[src/rtl/reduce_port_sched.sv]
// Round-robin scheduler sharing one reduction path among the per-port reduce FIFOs.
// Pops at most one non-empty port per cycle, gated by credits that mirror downstream free space.
module reduce_port_sched #(
  parameter int NUM_PORTS = 6,
  parameter int FLIT_W    = 85,
  parameter int CREDITS   = 10,
  parameter int SEL_W     = 3,
  parameter int CNT_W     = 4
) (
  input  logic                        clk,
  input  logic                        rst,
  input  logic                        en,
  input  logic [NUM_PORTS-1:0]        req_nempty,
  input  logic [NUM_PORTS*FLIT_W-1:0] req_flit,
  output logic [NUM_PORTS-1:0]        grant,
  output logic [FLIT_W-1:0]           out_flit,
  output logic                        out_valid,
  output logic [SEL_W-1:0]            out_sel,
  input  logic                        down_rd,
  output logic [CNT_W-1:0]            credits,
  output logic                        idle
);

  typedef enum logic [1:0] {IDLE, ISSUE, STALL} state_t;

  state_t                   state, state_nxt;
  logic [SEL_W-1:0]         rr_ptr, rr_nxt;
  logic [SEL_W-1:0]         win_p0;
  logic [FLIT_W-1:0]        flit_p0;
  logic                     any_req;
  logic                     issue_p0;
  logic [CNT_W-1:0]         cred_nxt;
  logic                     cred_ovf;
  logic                     cred_err;
  logic [2*NUM_PORTS-1:0]   req_rot;
  logic [SEL_W-1:0]         win_off;
  logic [SEL_W:0]           win_sum;

  assign any_req  = |req_nempty;
  assign issue_p0 = (state == ISSUE) && en && (credits != '0) && any_req;

  // Rotate requests so bit 0 is rr_ptr, take the lowest set bit, then map back.
  always_comb begin
    req_rot = {req_nempty, req_nempty} >> rr_ptr;
    win_off = '0;
    for (int k = NUM_PORTS - 1; k >= 0; k--) begin
      if (req_rot[k]) win_off = SEL_W'(k);
    end
    win_sum = {1'b0, rr_ptr} + {1'b0, win_off};
    if (win_sum >= (SEL_W+1)'(NUM_PORTS)) win_sum = win_sum - (SEL_W+1)'(NUM_PORTS);
    win_p0 = win_sum[SEL_W-1:0];
    rr_nxt = (win_p0 == SEL_W'(NUM_PORTS - 1)) ? '0 : win_p0 + SEL_W'(1);
  end

  always_comb begin
    grant   = '0;
    flit_p0 = '0;
    for (int i = 0; i < NUM_PORTS; i++) begin
      if (win_p0 == SEL_W'(i)) begin
        grant[i] = issue_p0;
        flit_p0  = req_flit[i*FLIT_W +: FLIT_W];
      end
    end
  end

  // A return at full count has nowhere to go; it is dropped and flagged.
  always_comb begin
    cred_nxt = credits;
    cred_ovf = 1'b0;
    if (issue_p0 && !down_rd) begin
      cred_nxt = credits - CNT_W'(1);
    end else if (!issue_p0 && down_rd) begin
      if (credits == CNT_W'(CREDITS)) cred_ovf = 1'b1;
      else                            cred_nxt = credits + CNT_W'(1);
    end
  end

  always_comb begin
    state_nxt = state;
    case (state)
      IDLE:    if (en && any_req) state_nxt = ISSUE;
      ISSUE: begin
        if (!en)                  state_nxt = IDLE;
        else if (cred_nxt == '0)  state_nxt = STALL;
        else if (!any_req)        state_nxt = IDLE;
      end
      STALL: begin
        if (!en)                  state_nxt = IDLE;
        else if (credits != '0)   state_nxt = ISSUE;
      end
      default:                    state_nxt = IDLE;
    endcase
  end

  always_ff @(posedge clk or posedge rst) begin
    if (rst) begin
      state     <= IDLE;
      rr_ptr    <= '0;
      credits   <= CNT_W'(CREDITS);
      cred_err  <= 1'b0;
      out_valid <= 1'b0;
    end else begin
      state     <= state_nxt;
      credits   <= cred_nxt;
      cred_err  <= cred_err | cred_ovf;
      out_valid <= issue_p0;
      if (issue_p0) rr_ptr <= rr_nxt;
    end
  end

  // Output stage: registered flit and source index, held between issues.
  always_ff @(posedge clk or posedge rst) begin
    if (rst) begin
      out_flit <= '0;
      out_sel  <= '0;
    end else if (issue_p0) begin
      out_flit <= flit_p0;
      out_sel  <= win_p0;
    end
  end

  assign idle = (state == IDLE) && !out_valid;

endmodule

[config.mk]
export PLATFORM = ihp-sg13g2
export DESIGN_NAME = reduce_port_sched
export DESIGN_NICKNAME = d
export VERILOG_FILES = /design/src/rtl/reduce_port_sched.sv
export SDC_FILE = /design/constraint.sdc
export NUM_CORES = 1
export LEC_CHECK = 0
export ABC_AREA = 1
export BUFFER_PORTS_ARGS = -buffer_cell sg13g2_buf_2
export CORE_UTILIZATION = 36
export DETAILED_ROUTE_END_ITERATION = 10
export GPL_TIMING_DRIVEN = 0
export PLACE_DENSITY = 0.74
export SYNTH_ARGS = -nofsm -noshare
export SYNTH_HDL_FRONTEND = slang
export SYNTH_SLANG_ARGS = --single-unit
[constraint.sdc]
create_clock -name clk -period 3.2 [get_ports clk]
set_input_delay 0.48 -clock clk [delete_from_list [all_inputs] [get_ports clk]]
set_output_delay 0.48 -clock clk [all_outputs]
set_load 0.05 [all_outputs]
==> flow_summary.json, run 1 <==
{
  "arrival_ps": 2540,
  "grt_max_degree": 17,
  "nWellTaps": 0,
  "core_area_um2": 46750,
  "clockRootBuffer": "buf_8",
  "required_ps": 2720,
  "fillers": 2951,
  "worstMarginPinSlew_ps": 340.4,
  "synth_comb_area_leader": "simple AND/OR/NAND/NOR gates",
  "vias": 13560,
  "grt_first_pass_wirelength_mm": 109.5,
  "cts_tree": "built",
  "dp.cells": 2249,
  "yosys.area.top_type": "dfrbpq_1",
  "dieHeight_um": 252.4,
  "synth.area.top_cells": "dfrbpq_1 (28%), nand3_1 (15%), nand2_1 (14%), nor3_1 (8.3%), nor2_1 (7.9%)",
  "hold_class": "reg -> reg",
  "instances_no_fill": 2285,
  "cts_max_level": 4,
  "fin_crit_ps": 3022,
  "dpl_cell_area_um2": 23590,
  "period_share": 0.9444,
  "startpoint_type": "register",
  "io_pins": 620,
  "fin_util": 0.5272,
  "drt_wl_total_mm": 77.92,
  "synth_compound_area_frac": 0.01099,
  "slew_headroom": 0.8643,
  "drc": 0,
  "start_util": 0.3639,
  "portBuffers": 619,
  "min_to": "out_flit[44]",
  "synth_top_area_share": 0.2822,
  "ys_seq_area_frac": 0.2822,
  "dieArea_um2": 63690,
  "status": "finished, violations left",
  "path_clk_slew_ps": 30,
  "dominantRegCellSynth": "dfrbpq_1",
  "hpwl_mm": 66.83,
  "synthXorXnorAreaFrac": 0.004267,
  "worstSetupPathType": "reg -> out",
  "clockBufferDepth": 2,
  "drt_iter0_drc": 926,
  "avgSynthCellArea_um2": 11.36,
  "routed_wire_length_per_instance_um": 34.10,
  "syn-num-nets": 2017,
  "critical_path.endpoint_type": "output pin",
  "place.gp.congestion": 0.6254,
  "finalHoldViolations": 0,
  "track_usage": 0.1551,
  "r2r_slack_ps": 270,
  "antenna-diode-count": 0,
  "rows": 57,
  "grt_pass1_vias": 13600,
  "synthSimpleGateAreaFrac": 0.5798,
  "cts_buffers": 17,
  "clk_latency_ps": 300,
  "dr.pass1.iters": 5,
  "area_growth_pct": 44.89,
  "synthesis.area_um2": 17010,
  "ys_warn_count": 1,
  "drt-vias-per-instance": 5.934,
  "rr_worst_depth": 28,
  "min_path_cells": 2,
  "die_x_um": 252.4,
  "cap_violations": 0,
  "r2r-end": "out_flit[11]",
  "rsz0062_at_grt": "yes",
  "violations": "max-fanout violations",
  "clock_sinks": 98,
  "drv_fanout": 1,
  "nNetsFinal": 2793,
  "drive_gt1_frac": 0.3400,
  "synth-seq-cells": 98,
  "slew_violations": 0,
  "holdWs_ps": 306.1,
  "max_freq_ghz": 0.3309,
  "rr_startpoint": "rr_ptr[0]",
  "path_max_fanout": 8,
  "syn_inst": 1497,
  "synth_mux_area_frac": 0.001067,
  "design_area_um2": 24650,
  "finClkSkew_ps": 6.257,
  "drtAntennaViolNets": 0,
  "hp-start": "out_flit[44]",
  "grt_overflow_total": 0,
  "setup_viol_count_final": 0,
  "antenna_found_initial": 0,
  "synth.distinct_cells": 30
}
-- registers in the layout, summed over array words and instances (netlist names) --
name       cells
credits        4
out_flit      85
out_valid      1
rr_ptr         3
out_sel        3
state          2
-- worst max-delay path by stage --
stage / startpoint / to / slack (ps) / depth (start not counted)
after global placement: rst / out_flit[44] / -100 / 2
after global routing: rr_ptr[0] / grant[5] / 7 / 26
after CTS: rr_ptr[0] / grant[5] / 3 / 26
after detailed placement: rr_ptr[0] / grant[5] / -290 / 26
after floorplan: req_nempty[3] / grant[0] / 420 / 18
final: rr_ptr[0] / grant[0] / 180 / 26
-- worst max-delay path, stage by stage (launching register included) --
cell,delay [ps]
dfrbpq_2,200
buf_16,80
buf_8,80
inv_8,30
buf_8,80
nand2_2,40
nand2_1,50
nand2_1,50
nand2_1,80
o21ai_1,170
buf_1,120
nand2_1,60
nand2_2,40
a21oi_2,80
nand3_1,80
nand3_1,100
nand2_2,60
nand2_2,60
buf_8,90
buf_8,100
nand2_2,40
buf_8,90
inv_8,30
buf_4,80
buf_8,90
nor4_2,150
buf_8,130
-- cell families (layout without fill, tap and decap cells) --
| kind of cell | after synthesis | count (layout) |
|---|---|---|
| AO/OA/AOI/OAI | 19 | 19 |
| flip-flops | 98 | 98 |
| AND/OR/NAND/NOR | 1160 | 1160 |
| multiplexers | 1 | 1 |
| buffers and inverters | 214 | 1002 |
| XOR/XNOR | 5 | 5 |
-- cell type report --
type / count / area, um2 / share of cell area
multi-input cells: 1185 / 10190 / 0.4134
clock inverters: 14 / 76.20 / 0.003092
inverters: 91 / 531.6 / 0.02157
clock buffers: 17 / 749.3 / 0.03041
repair buffers: 757 / 6757 / 0.2742
plain buffers: 123 / 1540 / 0.06250
flip-flops and latches: 98 / 4803 / 0.1949
-- stage by stage --
step / setup WS [ps] / TNS, ps
after floorplan: 416.0 / 0
after global placement: -97.10 / -4563
after detailed placement: -286.0 / -9320
after CTS: 3.204 / 0
after global routing: 7.067 / 0
final: 177.9 / 0
-- synth_stat cells, types with 3 or more instances --
cell type  instances
a21oi_1            9
buf_1             51
buf_2             26
buf_4             19
buf_8             26
dfrbpq_1          98
inv_1             87
nand2_1          319
nand2_2           12
nand2b_1          24
nand3_1          275
nand4_1           64
nor2_1           186
nor2_2             3
nor2b_1           90
nor2b_2           27
nor3_1           156
o21ai_1            7
xnor2_1            5
-- per-layer routing --
layer / track usage / routed length [um]
Metal2: 0.3692 / 37460
Metal3: 0.2543 / 35480
Metal4: 0.009272 / 4917
Metal5: 0 / 68
-- cell usage in the layout (no fill, tap or decap), types with 2 or more instances in the layout --
cell / netlist / layout
o21ai_1: 7 / 7
nand3_1: 275 / 275
a21oi_1: 9 / 9
inv_4: 1 / 2
nand4_1: 64 / 64
nand2b_1: 24 / 24
nor2_1: 186 / 183
buf_4: 19 / 23
buf_8: 26 / 34
nor2b_1: 90 / 90
nand2_2: 12 / 19
buf_2: 26 / 643
nand2_1: 319 / 312
buf_16: 1 / 17
nor2_2: 3 / 6
nor3_1: 156 / 156
xnor2_1: 5 / 5
nor2b_2: 27 / 27
dfrbpq_1: 98 / 97
buf_1: 51 / 180
inv_1: 87 / 101
inv_8: 2 / 2
-- repair_timing --
item,4_1_cts,5_1_grt
pin swaps,5,8
setup endpoints to repair,70,29
resized for setup,19,21
hold buffers,0,0
setup buffers,1,3
cloned,0,0
Power of run 1 is left out: the tool's default activity adds up to more than one toggle a clock period on the data nets, which glitch-free logic cannot reach.
==> run 2, diff against run 1 <==
==> constraint.sdc (replaced) <==
create_clock -name clk -period 3.2 [get_ports clk]
set_input_delay 0.8 -clock clk [delete_from_list [all_inputs] [get_ports clk]]
set_output_delay 0.8 -clock clk [all_outputs]
set_load 0.05 [all_outputs]
==> flow_summary.json, run 2 (synthesis results as in run 1) <==
{
  "rr_startpoint": "rr_ptr[0]",
  "rr_worst_depth": 31,
  "finalHoldViolations": 0,
  "clockRootBuffer": "buf_8",
  "design_area_um2": 25410,
  "layout_commonest_cell": "buf_2",
  "min_to": "out_flit[75]",
  "grt_pass1_vias": 13280,
  "rows": 57,
  "place_ws_ps": -722.1,
  "regMostFlops": "out_flit",
  "fin_crit_ps": 3235,
  "startpoint_type": "primary input",
  "min_path_cells": 2,
  "grt_max_degree": 17,
  "rsz0062_at_grt": "yes",
  "nNetsFinal": 2836,
  "grt_overflow_total": 0,
  "core_area_um2": 46750,
  "dieArea_um2": 63690,
  "cts_buffers": 17,
  "portBuffers": 619,
  "drtAntennaViolNets": 0,
  "finClkSkew_ps": 6.455,
  "arrival_ps": 2430,
  "start_util": 0.3639,
  "worstMarginPinSlew_ps": 344.9,
  "area_growth_pct": 49.38,
  "hpwl_mm": 66.58,
  "place.gp.congestion": 0.6440,
  "largest_reg_flops": 85,
  "clk_latency_ps": 300,
  "holdWs_ps": 306.7,
  "path_max_fanout": 4,
  "grt_first_pass_wirelength_mm": 108.3,
  "drt_wl_total_mm": 78.25,
  "final_cell_mix": "buf_2 (638), nand2_1 (300), nand3_1 (275)",
  "track_usage": 0.1543,
  "drive_gt1_frac": 0.3428,
  "clockBufferDepth": 2,
  "dp.cells": 2250,
  "instances_no_fill": 2328,
  "period_share": 1.011,
  "drt-vias-per-instance": 5.936,
  "routed_wire_length_per_instance_um": 33.61,
  "critical_path.endpoint_type": "output pin",
  "dr.pass1.iters": 5,
  "cts_hold_buf": 0,
  "layout_setup_ws_ps": -34.99,
  "cts_tree": "built",
  "path_clk_slew_ps": 30,
  "cts_max_level": 4,
  "io_pins": 620,
  "status": "finished, violations left",
  "clock_sinks": 98,
  "fillers": 2927,
  "die_x_um": 252.4,
  "violations": "max-fanout violations, negative setup slack",
  "drv_fanout": 1,
  "antenna_found_initial": 0,
  "hp-start": "out_flit[75]",
  "r2r-end": "out_flit[66]",
  "worstSetupPathType": "in -> out",
  "drc": 0,
  "hold_class": "reg -> reg",
  "top_regs": "out_flit x85, credits x4",
  "required_ps": 2400,
  "dpl_cell_area_um2": 23610,
  "dieHeight_um": 252.4,
  "max_freq_ghz": 0.3091,
  "slew_violations": 0,
  "vias": 13820,
  "setup_viol_count_final": 3,
  "r2r_slack_ps": 240,
  "nWellTaps": 0,
  "antenna-diode-count": 0,
  "cap_violations": 0,
  "drt_iter0_drc": 1190,
  "slew_headroom": 0.8625
}
==> run 2: cell types whose count changed in the layout (fill, tap and decap cells not counted), moves of 2 or more <==
cell	previous run	this run
buf_1	180	218
buf_16	17	26
buf_2	643	638
buf_4	23	21
buf_8	34	37
nand2_1	312	300
nand2_2	19	31
nor2_1	183	181
nor2_2	6	8
==> run 2: worst max-delay path by stage <==
stage               cells after the start  slack, ps     startpoint           to
global placement                        2       -410            rst  out_flit[5]
detailed placement                     23       -720  req_nempty[4]     grant[5]
floorplan                              18         10  req_nempty[3]     grant[5]
global route                           19       -160  req_nempty[5]     grant[0]
CTS                                    22        -50  req_nempty[1]     grant[0]
finish                                 20        -30  req_nempty[5]     grant[2]
==> run 2: routing by layer <==
layer	global-route usage	vias to the layer above	wire, um
Metal4	0.01008	18	5446
Metal1	-	6648	-
Metal5	0	-	159
Metal2	0.3719	6450	37540
Metal3	0.2488	704	35100
==> run 2: final cells by class <==
cell class	instances	area (um2)	area share
Buffer	117	1502	0.05913
Clock buffer	17	749.3	0.02949
Clock inverter	14	76.20	0.002999
Inverter	91	555.2	0.02185
Multi-Input combinational cell	1185	10250	0.4033
Sequential cell	98	4803	0.1890
Timing Repair Buffer	806	7475	0.2942
==> run 2: worst max-delay path: stages <==
cell	delay (ps)
buf_2	90
nand2_2	70
nand3_1	50
nand2_1	90
nand2_1	50
nand2_1	90
nand2_2	60
nand2_2	80
xnor2_1	110
nand3_1	120
nand2_2	70
nand3_1	100
buf_2	110
nand2_2	50
buf_8	80
buf_16	70
nand2_2	60
buf_8	90
nor2_2	80
buf_8	110
==> run 2: metrics by stage <==
stage / TNS, ps / utilization
after floorplan: 0 / -
after CTS: -92.61 / 0.5350
after global placement: -36470 / 0.4842
after detailed placement: -19730 / 0.5050
after global routing: -659.8 / 0.5435
final: -94.34 / 0.5435
==> run 2: what timing repair did <==
| action | in CTS | in global routing |
|---|---|---|
| endpoints found under the setup margin | 77 | 44 |
| pin swaps | 18 | 26 |
| gates resized for setup | 74 | 32 |
| setup buffers | 20 | 36 |
Power of run 2 is left out for the same reason.
==> run 3, diff against run 2 <==
--- a/config.mk
+++ b/config.mk
@@ -7,10 +7,12 @@
 export LEC_CHECK = 0
 export ABC_AREA = 1
 export BUFFER_PORTS_ARGS = -buffer_cell sg13g2_buf_2
-export CORE_UTILIZATION = 36
+export CELL_PAD_IN_SITES_DETAIL_PLACEMENT = 0
+export CELL_PAD_IN_SITES_GLOBAL_PLACEMENT = 1
+export CORE_UTILIZATION = 33
 export DETAILED_ROUTE_END_ITERATION = 10
 export GPL_TIMING_DRIVEN = 0
-export PLACE_DENSITY = 0.74
+export PLACE_DENSITY = 0.92
 export SYNTH_ARGS = -nofsm -noshare
 export SYNTH_HDL_FRONTEND = slang
 export SYNTH_SLANG_ARGS = --single-unit
==> flow_summary.json, run 3 (synthesis results as in run 1) <==
{
  "use_metal4": 0.007097,
  "fin_util": 0.5007,
  "track_usage": 0.1473,
  "grt_first_pass_wirelength_mm": 110.8,
  "slew_violations": 0,
  "nNetsFinal": 2832,
  "antenna-diode-count": 0,
  "cts_max_level": 4,
  "drive_gt1_frac": 0.3425,
  "worstSetupPathType": "in -> out",
  "place.gp.congestion": 0.6340,
  "area_growth_pct": 48.74,
  "clk_latency_ps": 300,
  "rows": 59,
  "top_regs": "out_flit x85, credits x4",
  "clock_sinks": 98,
  "cp_slowest_stage_delay_ps": 170,
  "drt-vias-per-instance": 5.891,
  "hold_class": "reg -> reg",
  "drtAntennaViolNets": 0,
  "cts_buffers": 17,
  "final_cell_mix": "buf_2 (638), nand2_1 (299), nand3_1 (275)",
  "grt_pass1_vias": 13610,
  "design_area_um2": 25300,
  "clockBufferDepth": 2,
  "status": "finished, violations left",
  "setup_viol_count_final": 3,
  "routed_wire_length_per_instance_um": 34.45,
  "dieArea_um2": 68660,
  "slew_headroom": 0.8465,
  "crit_buf_inv": 8,
  "largest_reg_flops": 85,
  "dpl_cell_area_um2": 23620,
  "finClkSkew_ps": 5.528,
  "violations": "max-fanout violations, negative setup slack",
  "finalHoldViolations": 0,
  "vias": 13690,
  "dieHeight_um": 262.0,
  "cp_slowest_cell": "o21ai_1",
  "core_area_um2": 50530,
  "gr-max-usage-layer": "Metal2",
  "cp_top_family": "buffers and inverters",
  "use_metal2": 0.3478,
  "crit_chain": "buf_16 -> nand2_2 -> nand2_2 -> nand2_2 -> nand2_2 -> o21ai_1 -> buf_2 -> nand2_2 -> nand2_2 -> a21oi_2 -> nand3_1 -> nand2_2 -> buf_1 -> nand3_1 -> buf_2 -> nand3_1 -> buf_2 -> buf_8 -> buf_16 -> nor2b_2 -> buf_8",
  "io_pins": 620,
  "portBuffers": 619,
  "path_clk_slew_ps": 30,
  "grt_overflow_total": 0,
  "critical_path.endpoint_type": "output pin",
  "nWellTaps": 0,
  "regMostFlops": "out_flit",
  "crit_path_frequent_cell": "nand2_2",
  "drt_iter0_drc": 946,
  "dr.pass1.iters": 5,
  "layout_commonest_cell": "buf_2",
  "drv_fanout": 1,
  "use_metal3": 0.2447,
  "start_util": 0.3366,
  "max_freq_ghz": 0.3059,
  "layout_setup_ws_ps": -69.12,
  "drt_wl_total_mm": 80.05,
  "die_x_um": 262.0,
  "path_max_fanout": 6,
  "antenna_found_initial": 0,
  "hpwl_mm": 68.09,
  "grt_max_degree": 17,
  "cap_violations": 0,
  "required_ps": 2400,
  "startpoint_type": "primary input",
  "cts_tree": "built",
  "period_share": 1.022,
  "arrival_ps": 2470,
  "worstMarginPinSlew_ps": 385.0,
  "rsz0062_at_grt": "yes",
  "fin_crit_ps": 3269,
  "drc": 0,
  "clockRootBuffer": "buf_8"
}
[run 3: final timing paths]
| check | start | endpoint | slack (ps) | cells past startpoint |
|---|---|---|---|---|
| worst min register to register | out_sel[2] | out_sel[2] | 300 | 2 |
| min in group asynchronous | rst | out_flit[84] | 1020 | 3 |
| worst min-delay path | out_sel[2] | out_sel[2] | 300 | 2 |
| worst max register to register | rr_ptr[0] | out_flit[9] | 230 | 30 |
| max in group asynchronous | rst | out_flit[73] | 1300 | 6 |
| worst max-delay path | req_nempty[4] | grant[1] | -70 | 21 |
[run 3: per-stage QoR]
| stage | setup slack [ps] | TNS, ps | hold WS, ps | cells |
|---|---|---|---|---|
| 2_1_floorplan | 10.79 | 0 | 296.6 | 1497 |
| 3_3_place_gp | -466.4 | -40430 | 289.1 | 2116 |
| 3_5_place_dp | -1118 | -24780 | 289.8 | 2251 |
| 4_1_cts | -157.1 | -432.6 | 299.2 | 2305 |
| 5_1_grt | -200.3 | -821.5 | 318.3 | 2324 |
| 6_report | -69.12 | -96.67 | 302.1 | 2324 |
[run 3: cell type report]
| type | instances | area, um2 |
|---|---|---|
| plain buffers | 115 | 1450 |
| repair buffers | 804 | 7444 |
| clock buffers | 17 | 749.3 |
| clock inverters | 14 | 76.20 |
| multi-input cells | 1185 | 10250 |
| inverters | 91 | 531.6 |
| fillers | 3241 | 25230 |
| flip-flops and latches | 98 | 4803 |
[run 3: worst register-to-register path, delay by kind of cell, from the launching register on]
| kind | cells | stage delay (ps) |
|---|---|---|
| buffers and inverters | 13 | 1410 |
| AND/OR/NAND/NOR | 15 | 980 |
| AO/OA/AOI/OAI | 2 | 250 |
| flip-flops | 1 | 200 |
[run 3: what timing repair did]
action,CTS,global route
setup buffers,23,30
resized for setup,78,29
hold endpoints to repair,0,0
hold buffers,0,0
pin swaps,25,27
endpoints found under the setup margin,76,6
[run 3: layer usage]
layer   share of wire  routed length (um)  vias to the layer above
Metal5        0.00045                  36                        -
Metal4          0.059                4709                        6
Metal3           0.46               36670                      583
Metal2           0.48               38640                     6460
Metal1              -                   -                     6642
Power of run 3 is left out for the same reason.
